<file path="src/rtl/horner_sequencer.sv">
// Host-side sequencer for the Horner datapath: accepts a sample, launches the datapath,
// waits for its result with latency/timeout checking, and buffers results in a 2-entry FIFO.
module horner_sequencer #(
    parameter int         DATA_W  = 20,
    parameter int         RES_W   = 20,
    parameter logic [7:0] LATENCY = 8'd197,
    parameter logic [7:0] TIMEOUT = 8'd255
) (
    input  logic              clk,
    input  logic              GlobalReset,
    input  logic              in_valid,
    input  logic [DATA_W-1:0] in_data,
    output logic              in_ready,
    output logic [DATA_W-1:0] x_out,
    output logic              srdyi,
    input  logic              srdyo,
    input  logic [RES_W-1:0]  y_in,
    output logic              out_valid,
    output logic [RES_W-1:0]  out_data,
    input  logic              out_ready,
    output logic              busy,
    output logic              lat_err,
    output logic              timeout_err,
    input  logic              err_clr,
    output logic [1:0]        state_dbg
);

    typedef enum logic [1:0] {
        IDLE   = 2'd0,
        LAUNCH = 2'd1,
        WAIT   = 2'd2
    } state_t;

    // Handshakes: a transfer happens on a rising edge where valid && ready are both high;
    // valid never depends combinationally on ready.
    state_t              state_q, state_d;
    logic [DATA_W-1:0]   x_out_q, x_out_d;
    logic                srdyi_q, srdyi_d;
    logic [7:0]          wait_cnt_q, wait_cnt_d;
    logic [RES_W-1:0]    mem_q [2];
    logic [RES_W-1:0]    mem_d [2];
    logic                wr_ptr_q, wr_ptr_d;
    logic                rd_ptr_q, rd_ptr_d;
    logic [1:0]          fifo_count_q, fifo_count_d;
    logic                lat_err_q, lat_err_d;
    logic                timeout_err_q, timeout_err_d;

    logic accept, push, pop, lat_set, to_set;

    always_ff @(posedge clk or negedge GlobalReset) begin
        if (!GlobalReset) begin
            state_q <= IDLE;
        end else begin
            state_q <= state_d;
        end
    end

    always_comb begin
        state_d = state_q;
        case (state_q)
            IDLE:    if (accept) state_d = LAUNCH;
            LAUNCH:  state_d = WAIT;
            WAIT:    if (srdyo || (wait_cnt_q == TIMEOUT)) state_d = IDLE;
            default: state_d = IDLE;
        endcase
    end

    always_comb begin
        in_ready  = (state_q == IDLE) && (fifo_count_q != 2'd2);
        busy      = (state_q != IDLE);
        state_dbg = state_q;
    end

    always_comb begin
        accept  = in_valid && in_ready;
        push    = (state_q == WAIT) && srdyo;
        pop     = out_valid && out_ready;
        // srdyo outside WAIT is always a latency fault; inside WAIT only the exact count is legal.
        lat_set = srdyo && ((state_q != WAIT) || (wait_cnt_q != LATENCY));
        to_set  = (state_q == WAIT) && !srdyo && (wait_cnt_q == TIMEOUT);

        x_out_d = accept ? in_data : x_out_q;
        srdyi_d = accept;

        wait_cnt_d = wait_cnt_q;
        if (state_q == LAUNCH) begin
            wait_cnt_d = 8'd1;
        end else if ((state_q == WAIT) && (wait_cnt_q != TIMEOUT)) begin
            wait_cnt_d = wait_cnt_q + 8'd1;
        end

        mem_d    = mem_q;
        wr_ptr_d = wr_ptr_q;
        rd_ptr_d = rd_ptr_q;
        if (push) begin
            mem_d[wr_ptr_q] = y_in;
            wr_ptr_d        = ~wr_ptr_q;
        end
        if (pop) begin
            rd_ptr_d = ~rd_ptr_q;
        end
        case ({push, pop})
            2'b10:   fifo_count_d = fifo_count_q + 2'd1;
            2'b01:   fifo_count_d = fifo_count_q - 2'd1;
            default: fifo_count_d = fifo_count_q;
        endcase

        lat_err_d     = lat_set ? 1'b1 : (err_clr ? 1'b0 : lat_err_q);
        timeout_err_d = to_set  ? 1'b1 : (err_clr ? 1'b0 : timeout_err_q);
    end

    always_ff @(posedge clk or negedge GlobalReset) begin
        if (!GlobalReset) begin
            x_out_q       <= '0;
            srdyi_q       <= 1'b0;
            wait_cnt_q    <= 8'd0;
            mem_q[0]      <= '0;
            mem_q[1]      <= '0;
            wr_ptr_q      <= 1'b0;
            rd_ptr_q      <= 1'b0;
            fifo_count_q  <= 2'd0;
            lat_err_q     <= 1'b0;
            timeout_err_q <= 1'b0;
        end else begin
            x_out_q       <= x_out_d;
            srdyi_q       <= srdyi_d;
            wait_cnt_q    <= wait_cnt_d;
            mem_q[0]      <= mem_d[0];
            mem_q[1]      <= mem_d[1];
            wr_ptr_q      <= wr_ptr_d;
            rd_ptr_q      <= rd_ptr_d;
            fifo_count_q  <= fifo_count_d;
            lat_err_q     <= lat_err_d;
            timeout_err_q <= timeout_err_d;
        end
    end

    assign x_out       = x_out_q;
    assign srdyi       = srdyi_q;
    assign out_valid   = (fifo_count_q != 2'd0);
    assign out_data    = mem_q[rd_ptr_q];
    assign lat_err     = lat_err_q;
    assign timeout_err = timeout_err_q;

endmodule

</file>
<file path="config.mk">
export PLATFORM = ihp-sg13g2
export DESIGN_NAME = horner_sequencer
export DESIGN_NICKNAME = d
export VERILOG_FILES = /design/src/rtl/horner_sequencer.sv
export SDC_FILE = /design/constraint.sdc
export NUM_CORES = 1
export LEC_CHECK = 0
export BUFFER_PORTS_ARGS = -buffer_cell sg13g2_buf_2
export CAP_MARGIN = 20
export CORE_MARGIN = 22
export CORE_UTILIZATION = 45
export CTS_CLUSTER_DIAMETER = 150
export DETAILED_ROUTE_END_ITERATION = 12
export PLACE_DENSITY = 0.76
export SYNTH_ARGS = -nofsm -noshare
export SYNTH_HDL_FRONTEND = slang
export SYNTH_SLANG_ARGS = --single-unit
</file>
<file path="constraint.sdc">
create_clock -name clk -period 1.4 [get_ports clk]
set_clock_uncertainty 0.2 [all_clocks]
set_input_delay 0.28 -clock clk [delete_from_list [all_inputs] [get_ports clk]]
set_output_delay 0.28 -clock clk [all_outputs]
set_load 0.02 [all_outputs]
</file>
==> results.yml, run 1 <==
sta:
  period_needed_ps: 1452
  post-route-period-util: 1.037
  setup_tns_ps: -651.6
  max_slew_margin: 0.9107
  slew_violations: 0
  hold_viol: 0
  drv_fanout: 1
  fmax_ghz: 0.6889
  fin_ws_ps: -51.53
  setup_viol: 20
  rsz0062_at_grt: "yes"
  max_slew.worst_pin.slew_ps: 224.0
detailed_routing:
  vias: 2447
  vias_per_cell: 5.704
  drt_wl_total_um: 12050
  drt_iter0_markers: 104
  drtPass1Iterations: 4
  drt.antenna.violating_nets: 0
  wl_per_cell_um: 28.09
  drc: 0
grt:
  gr-usage-all-layers: 0.06538
  grt_max_degree: 17
  gr-total-overflow: 0
  grt_pass1_wl_um: 18570
  grt_antenna_before_repair: 0
  first_global_vias: 2739
power_and_ir_drop:
  leakagePower_nw: 377.8
  vdd_drop_max_v: 0.01127
  power_mw: 8.989
  powerDensity_nw_per_um2: 1068
place:
  dp_hpwl_um: 8871
  finalWeightedCongestion: 0.5643
  portBuffers: 93
  dpl_cell_area_um2: 7112
  dpl.cell_count: 361
finish:
  drive_gt1_frac: 0.3147
  area_growth_pct: 36.73
  n_fill_cell: 607
  final_core_util: 0.6362
  diodes: 0
  fin_cells: 429
  final_area_um2: 8415
  fin_nets: 474
floorplan:
  std_cell_rows: 30
  die_w_um: 160.9
  dieArea_um2: 25900
  fp.dieH_um: 160.9
  taps: 0
  io_pins: 94
  core_um2: 13230
  start_util: 0.4653
critical_path:
  critical_path.endpoint_type: "output port"
  criticalPathCategory: "flop to output port"
  worstSetupStartpointType: "flop"
  worst-path-max-fanout: 6
  cp.arrival_ps: 970
  critPathRequiredTime_ps: 920
synth:
  syn_area_um2: 6154
  synth_flop_cell: "dfrbpq_1"
  synth_top_area_share: 0.6129
  syn-num-nets: 295
  synth_seq_cells: 77
  synth_top_area_cell: "dfrbpq_1"
  yosysUniqueCellTypes: 29
  avgSynthCellArea_um2: 24.72
  yosys_warnings: 1
  seq_area_frac_synth: 0.6129
  netlist_instances: 249
  synth_area_leaders: "dfrbpq_1 61%, mux2_1 23%, buf_8 2.3%, a21oi_1 1.3%, nand2_1 1.3%"
outcome:
  violations: "max-fanout violations, negative setup slack"
  outcome: "finished, violations left"
worst_hold_path:
  hold_class: "flop to flop"
cts:
  cts_tree: "built"
  cts_sinks: 77
  clock_path_buffers: 2
  htreeDepth: 4
  cts.clk_slew.worst_paths_ps: 30
  insertion_delay_ps: 330
  cts-root-buf: "buf_4"
  numCtsBuffers: 17
run:
  drv_cap: 0
-- Yosys cell counts (3+ instances only) --
master and count:
dfrbpq_1 77, inv_1 10, o21ai_1 5, a221oi_1 3, nand2_1 11, nand3_1 4, nand2b_1 4, mux2_1 79
nor2_1 9, buf_8 6, or2_1 5, xnor2_1 3, nor3_1 3, a21oi_1 9, nor4_1 3
-- final cells by class --
class,count,area [um2],area share
timing repair buffer,170,2018,0.2398
sequential,77,3776,0.4487
clock buffer,17,391.9,0.04657
inverter,10,54.43,0.006468
multi-input combinational,152,2159,0.2566
clock inverter,3,16.33,0.001940
-- placed cells by master (no fill, tap or decap), types with 2 or more instances in the layout --
cell	n
nand2_1	11
buf_4	2
nand2b_1	4
nor2_1	7
nor3_1	3
dlygate4sd3_1	45
dfrbpq_2	2
and2_1	2
a21oi_1	9
buf_1	17
buf_2	95
mux2_1	79
o21ai_1	5
nor2_2	3
a221oi_1	3
mux2_2	2
buf_8	28
inv_1	13
xnor2_1	3
nor4_1	3
or2_1	5
nand3_1	4
dfrbpq_1	75
-- sequential cells by signal (all words and copies together) (netlist names), 2 cells and up --
name,flops
wait_cnt_q,8
x_out,20
mem_q,40
state_dbg,2
fifo_count_q,2
-- worst max-delay path, cell delays in order, from the launching register on --
cell and delay [ps]:
dfrbpq_2 250, buf_1 120, mux2_1 170, buf_2 110
-- through the flow --
step | hold WS [ps] | setup slack (ps)
3_3_place_gp | 83.70 | 71.77
5_1_grt | 113.3 | -109.2
4_1_cts | 94.63 | -69.58
2_1_floorplan | 70.85 | 97.74
3_5_place_dp | 85.05 | 41.17
6_report | 93.38 | -51.53
-- final timing paths --
check / from / endpoint / slack, ps / depth (start not counted)
min in group asynchronous: GlobalReset / x_out[7]$_DFFE_PN0P_ / 360 / 2
max: rd_ptr_q$_DFFE_PN0P_ / out_data[4] / -50 / 3
max reg2reg: state_dbg[0]$_DFFE_PN0P_ / x_out[16]$_DFFE_PN0P_ / 100 / 5
max in group asynchronous: GlobalReset / mem_q[16]$_DFFE_PN0P_ / 250 / 4
min reg2reg: lat_err$_DFFE_PN0P_ / lat_err$_DFFE_PN0P_ / 90 / 2
min: lat_err$_DFFE_PN0P_ / lat_err$_DFFE_PN0P_ / 90 / 2
-- layer usage --
layer	vias to the layer above	routed length [um]	part of all wire	track usage
Metal5	-	0	0	0
Metal4	0	76	0.0063	0
Metal3	26	5598	0.46	0.1090
Metal1	1302	-	-	-
Metal2	1119	6376	0.53	0.1579
-- kinds of logic after synthesis --
| family | after synthesis | synth area share |
|---|---|---|
| flops | 77 | 0.6129 |
| mux | 81 | 0.2394 |
| buf+inv | 20 | 0.03803 |
| xor+xnor | 3 | 0.007076 |
| simple gates | 50 | 0.07311 |
| compound gates | 18 | 0.02948 |
-- where the power goes --
group	total [mW]	internal, mW	switching (mW)
registers	4.68	4.31	0.373
clock network	1.41	0.867	0.545
logic	2.89	1.65	1.24
total	8.99	6.83	2.16
-- repair_timing --
| item | in CTS | in global routing |
|---|---|---|
| hold buffers | 45 | 0 |
| pin swaps | 0 | 1 |
| setup buffers | 3 | 0 |
| resized for setup | 8 | 10 |
| endpoints found under the setup margin | 21 | 50 |
| endpoints found under the hold margin | 67 | 0 |
No activity file was read; power rests on OpenSTA's default activity.
==> inputs of run 2 (changes only) <==
--- a/config.mk
+++ b/config.mk
@@ -5,6 +5,7 @@
 export SDC_FILE = /design/constraint.sdc
 export NUM_CORES = 1
 export LEC_CHECK = 0
+export ABC_AREA = 1
 export BUFFER_PORTS_ARGS = -buffer_cell sg13g2_buf_2
 export CAP_MARGIN = 20
 export CORE_MARGIN = 22
==> results.yml, run 2 <==
outcome:
  outcome: "finished, violations left"
  violations: "max-fanout violations, negative setup slack"
critical_path:
  critical_path.endpoint_type: "output port"
  worstSetupStartpointType: "flop"
  cp.arrival_ps: 970
  r2r-end: "wait_cnt_q[0]$_DFFE_PN0P_"
  crit_path_frequent_cell: "buf_2"
  rrSetupSlack_ps: 120
  path_cells: "buf_2 > mux2_1 > buf_2"
  max_stage_delay_ps: 230
  cp-startpoint: "rd_ptr_q$_DFFE_PN0P_"
  critPathRequiredTime_ps: 920
  endpoint: "out_data[7]"
  criticalPathCategory: "flop to output port"
  reg2regPathDepth: 6
  reg2reg_from: "wait_cnt_q[0]$_DFFE_PN0P_"
  worst-path-max-fanout: 6
  crit_slowest_cell: "dfrbpq_2"
sta:
  hold_viol: 0
  holdWs_ps: 20.60
  rsz0062_at_grt: "yes"
  max_slew_margin: 0.9161
  setup_viol: 20
  post-route-period-util: 1.036
  setup_tns_ps: -558.9
  period_needed_ps: 1451
  drv_fanout: 1
  max_slew.worst_pin.slew_ps: 210.4
  fin_ws_ps: -50.98
  fmax_ghz: 0.6892
  slew_violations: 0
floorplan:
  core_um2: 13170
  fp.dieH_um: 160.3
  die_w_um: 160.3
  std_cell_rows: 30
  taps: 0
  io_pins: 94
  start_util: 0.4620
  dieArea_um2: 25690
synth:
  yosysUniqueCellTypes: 24
  synth_most_common_cell: "dfrbpq_1"
  syn_area_um2: 6085
  yosys_warnings: 1
  netlist_instances: 309
  synth_flop_cell: "dfrbpq_1"
  seq_area_frac_synth: 0.6199
  avgSynthCellArea_um2: 19.69
  synth_seq_cells: 77
  synth_area_leaders: "dfrbpq_1 62%, mux2_1 12%, o21ai_1 6.9%, nand2_1 6.3%, inv_1 3.0%"
  synth_top_area_share: 0.6199
  ys_top_cells_by_count: "77 x dfrbpq_1, 53 x nand2_1, 46 x o21ai_1"
  synth_top_area_cell: "dfrbpq_1"
  syn-num-nets: 355
finish:
  fin_cells: 494
  regArea_um2: 3776
  area_growth_pct: 36.82
  drive_gt1_frac: 0.2713
  largest_reg_flops: 40
  n_fill_cell: 632
  multi_input_area_um2: 2014
  diodes: 0
  final_core_util: 0.6321
  fin_nets: 539
  top_register: "mem_q"
  most-common-layout-cells: "100 x buf_2, 75 x dfrbpq_1, 53 x nand2_1"
  layout_commonest_cell: "buf_2"
worst_hold_path:
  hold_class: "input port to flop"
cts:
  htreeDepth: 4
  clock_path_buffers: 2
  insertion_delay_ps: 340
  cts.clk_slew.worst_paths_ps: 30
  cts_sinks: 77
  cts_tree: "built"
  numCtsBuffers: 17
  cts-root-buf: "buf_4"
detailed_routing:
  drtPass1Iterations: 4
  wl_per_cell_um: 25.63
  drt_wl_total_um: 12660
  vias_per_cell: 5.470
  vias: 2702
  drt.antenna.violating_nets: 0
  drc: 0
  drt_iter0_markers: 127
grt:
  first_global_vias: 2950
  grt_pass1_wl_um: 19680
  grt_antenna_before_repair: 0
  grt_max_degree: 17
  gr-usage-all-layers: 0.06855
  gr-total-overflow: 0
run:
  drv_cap: 0
place:
  pre_cts_slack_ps: 117.1
  dpl.cell_count: 429
  portBuffers: 93
  finalWeightedCongestion: 0.5719
  dp_hpwl_um: 9247
power_and_ir_drop:
  vdd_drop_max_v: 0.01189
  powerDensity_nw_per_um2: 1065
  leakagePower_nw: 371.8
==> run 2: worst min path at each step <==
stage                                         start                   endpoint  depth (start not counted)
after floorplan           wait_cnt_q[7]$_DFFE_PN0P_  wait_cnt_q[7]$_DFFE_PN0P_                          2
after global routing                      out_ready       rd_ptr_q$_DFFE_PN0P_                          3
after CTS                                 out_ready       rd_ptr_q$_DFFE_PN0P_                          3
after detailed placement  wait_cnt_q[7]$_DFFE_PN0P_  wait_cnt_q[7]$_DFFE_PN0P_                          2
after global placement    wait_cnt_q[7]$_DFFE_PN0P_  wait_cnt_q[7]$_DFFE_PN0P_                          2
final                                     out_ready       rd_ptr_q$_DFFE_PN0P_                          3
==> run 2: final cells by class <==
cell class | instances | share of cell area
Clock buffer | 17 | 0.04707
Sequential cell | 77 | 0.4535
Inverter | 34 | 0.02223
Multi-Input combinational cell | 185 | 0.2419
Clock inverter | 3 | 0.001961
Timing Repair Buffer | 178 | 0.2334
==> run 2: power by group <==
part	internal (mW)	total [mW]	switching, mW
logic	1.43	2.80	1.38
registers	4.27	4.63	0.356
clock network	0.868	1.43	0.563
total	6.57	8.86	2.29
==> run 2: per-layer routing <==
metal | global-route usage | vias up | wire length (um)
Metal4 | 0 | 0 | 104
Metal5 | 0 | - | 0
Metal2 | 0.1738 | 1234 | 6960
Metal1 | - | 1445 | -
Metal3 | 0.1081 | 23 | 5597
==> run 2: logic make-up (layout without fill, tap and decap cells) <==
group | count (synthesis) | after routing | synth area share
buf+inv | 47 | 232 | 0.05009
mux | 40 | 40 | 0.1193
compound gates | 53 | 53 | 0.07961
xor+xnor | 6 | 6 | 0.01431
flops | 77 | 77 | 0.6199
simple gates | 86 | 86 | 0.1169
==> run 2: what timing repair did <==
| item | in CTS | in global routing |
|---|---|---|
| gates cloned | 0 | 0 |
| resized for setup | 4 | 6 |
| setup buffers | 2 | 1 |
| endpoints found under the setup margin | 20 | 20 |
| hold endpoints to repair | 63 | 0 |
| hold buffers | 42 | 0 |
| pin swaps | 0 | 0 |
==> run 2: metrics by stage <==
stage,power (mW),area (um2)
CTS,8.781,8257
detailed placement,7.227,7129
finish,8.865,8326
floorplan,6.202,6091
global placement,7.137,7129
global route,9.272,8326
==> run 2: critical path: cells and delay by family, from the launching register on <==
kind	cells	cell delay, ps
buffers and inverters	2	230
flip-flops	1	230
multiplexers	1	180
==> inputs of run 3 (changes only) <==
--- a/config.mk
+++ b/config.mk
@@ -8,7 +8,7 @@
 export ABC_AREA = 1
 export BUFFER_PORTS_ARGS = -buffer_cell sg13g2_buf_2
 export CAP_MARGIN = 20
-export CORE_MARGIN = 22
+export CORE_MARGIN = 20
 export CORE_UTILIZATION = 45
 export CTS_CLUSTER_DIAMETER = 150
 export DETAILED_ROUTE_END_ITERATION = 12
==> constraint.sdc (replaced) <==
create_clock -name clk -period 1.45 [get_ports clk]
set_clock_uncertainty 0.2 [all_clocks]
set_input_delay 0.29 -clock clk [delete_from_list [all_inputs] [get_ports clk]]
set_output_delay 0.29 -clock clk [all_outputs]
set_load 0.02 [all_outputs]
==> results.yml, run 3 (synthesized netlist as in run 2, its figures left out) <==
outcome:
  outcome: "finished, violations left"
  violations: "max-fanout violations"
grt:
  gr-usage-all-layers: 0.06891
  first_global_vias: 2802
  grt_pass1_wl_um: 18600
  gr-total-overflow: 0
  grt_max_degree: 17
  grt_antenna_before_repair: 0
cts:
  numCtsBuffers: 17
  cts_sinks: 77
  cts-root-buf: "buf_4"
  htreeDepth: 4
  insertion_delay_ps: 330
  cts.clk_slew.worst_paths_ps: 30
  cts_tree: "built"
  clock_path_buffers: 2
sta:
  rsz0062_at_grt: "yes"
  post-route-period-util: 0.9791
  fmax_ghz: 0.7044
  setup_viol: 0
  slew_violations: 0
  max_slew_margin: 0.9138
  hold_viol: 0
  drv_fanout: 1
  max_slew.worst_pin.slew_ps: 216.1
  period_needed_ps: 1420
  setup_tns_ps: 0
  fin_ws_ps: 30.34
critical_path:
  path_cells: "buf_8 > mux2_1 > buf_2"
  cp_top_family: "flip-flops"
  worstSetupStartpointType: "flop"
  crit_buf_inv: 2
  max_stage_delay_ps: 220
  rrSetupSlack_ps: 150
  critPathRequiredTime_ps: 960
  r2r-end: "wait_cnt_q[1]$_DFFE_PN0P_"
  worst-path-max-fanout: 8
  reg2regPathDepth: 6
  crit_slowest_cell: "dfrbpq_2"
  criticalPathCategory: "flop to output port"
  reg2reg_from: "wait_cnt_q[0]$_DFFE_PN0P_"
  critical_path.endpoint_type: "output port"
  cp.arrival_ps: 930
floorplan:
  std_cell_rows: 30
  taps: 0
  die_w_um: 156.3
  start_util: 0.4639
  io_pins: 94
  fp.dieH_um: 156.3
  core_um2: 13120
  dieArea_um2: 24430
place:
  finalWeightedCongestion: 0.5715
  dpl.cell_count: 424
  pre_cts_slack_ps: 144.6
  portBuffers: 93
  dpl_cell_area_um2: 7138
  dp_hpwl_um: 8972
power_and_ir_drop:
  leakagePower_nw: 373.5
  swShare: 0.2584
  intPower_mw: 6.303
  p_sw_mw: 2.196
  vdd_drop_max_v: 0.06218
  pwr-share-seq: 0.525
  p_clk_frac: 0.162
  powerDensity_nw_per_um2: 1024
  combPwrFrac: 0.313
worst_hold_path:
  min-delay-start: "out_ready"
  worstHoldPathCells: 3
  hold_class: "input port to flop"
  holdPathEnd: "rd_ptr_q$_DFFE_PN0P_"
finish:
  diodes: 0
  final_area_um2: 8299
  area_growth_pct: 36.37
  drive_gt1_frac: 0.2766
  fin_nets: 533
  layout_commonest_cell: "buf_2"
  final_core_util: 0.6326
  fin_cells: 488
  top_register: "mem_q"
  largest_reg_flops: 40
  most-common-layout-cells: "101 x buf_2, 76 x dfrbpq_1, 53 x nand2_1"
detailed_routing:
  wl_per_cell_um: 24.81
  vias: 2675
  drt_wl_total_um: 12110
  drt_iter0_markers: 98
  drt.antenna.violating_nets: 0
  drc: 0
  drtPass1Iterations: 4
  vias_per_cell: 5.482
run:
  drv_cap: 0
==> run 3: through the flow <==
| step | total power, mW | hold WS, ps |
|---|---|---|
| global placement | 6.913 | 76.87 |
| detailed placement | 7.004 | 82.04 |
| CTS | 8.498 | 19.60 |
| floorplan | 5.981 | 61.76 |
| finish | 8.499 | 29.69 |
| global route | 8.905 | 10.74 |
==> run 3: power by group through the flow <==
stage | combinational, mW | sequential (mW) | clock (mW)
3_5_place_dp | 2.52 | 4.48 | 0
4_1_cts | 2.63 | 4.46 | 1.41
3_3_place_gp | 2.46 | 4.45 | 0
2_1_floorplan | 1.42 | 4.56 | 0
6_report | 2.66 | 4.47 | 1.37
5_1_grt | 2.88 | 4.54 | 1.49
==> run 3: routing by layer <==
layer / GRT usage / share of wire / vias to the layer above / wire (um)
Metal3: 0.1066 / 0.44 / 35 / 5317
Metal4: 0.001333 / 0.015 / 0 / 179
Metal2: 0.1762 / 0.55 / 1209 / 6612
Metal1: - / - / 1431 / -
Metal5: 0 / 0 / - / 0
==> run 3: how the worst max path moves through the flow <==
stage,slack [ps],from,depth (start not counted),to
4_1_cts,6,rd_ptr_q$_DFFE_PN0P_,3,out_data[4]
5_1_grt,-40,rd_ptr_q$_DFFE_PN0P_,3,out_data[1]
6_report,30,rd_ptr_q$_DFFE_PN0P_,3,out_data[1]
3_3_place_gp,160,srdyo,6,mem_q[36]$_DFFE_PN0P_
2_1_floorplan,1,state_dbg[0]$_DFFE_PN0P_,6,x_out[10]$_DFFE_PN0P_
3_5_place_dp,140,srdyo,6,mem_q[39]$_DFFE_PN0P_
==> run 3: repair_timing <==
item | in CTS | in global routing
cloned | 0 | 0
setup buffers | 1 | 0
hold endpoints to repair | 65 | 0
endpoints found under the setup margin | 20 | 21
hold buffers | 43 | 0
gates resized for setup | 4 | 3
==> run 3: final cells by class <==
class | count | area (um2)
multi-input combinational | 185 | 2014
timing repair buffer | 172 | 1918
fill | 622 | 4819
sequential | 77 | 3774
clock inverter | 3 | 16.33
inverter | 34 | 185.1
clock buffer | 17 | 391.9
==> run 3: worst register-to-register path, stage delays in order (launching register included) <==
cell and delay [ps]:
dfrbpq_1 240, nand2_2 110, nor3_2 180, nand4_1 170
nand2_2 130, nand3_1 100, nand2_1 50
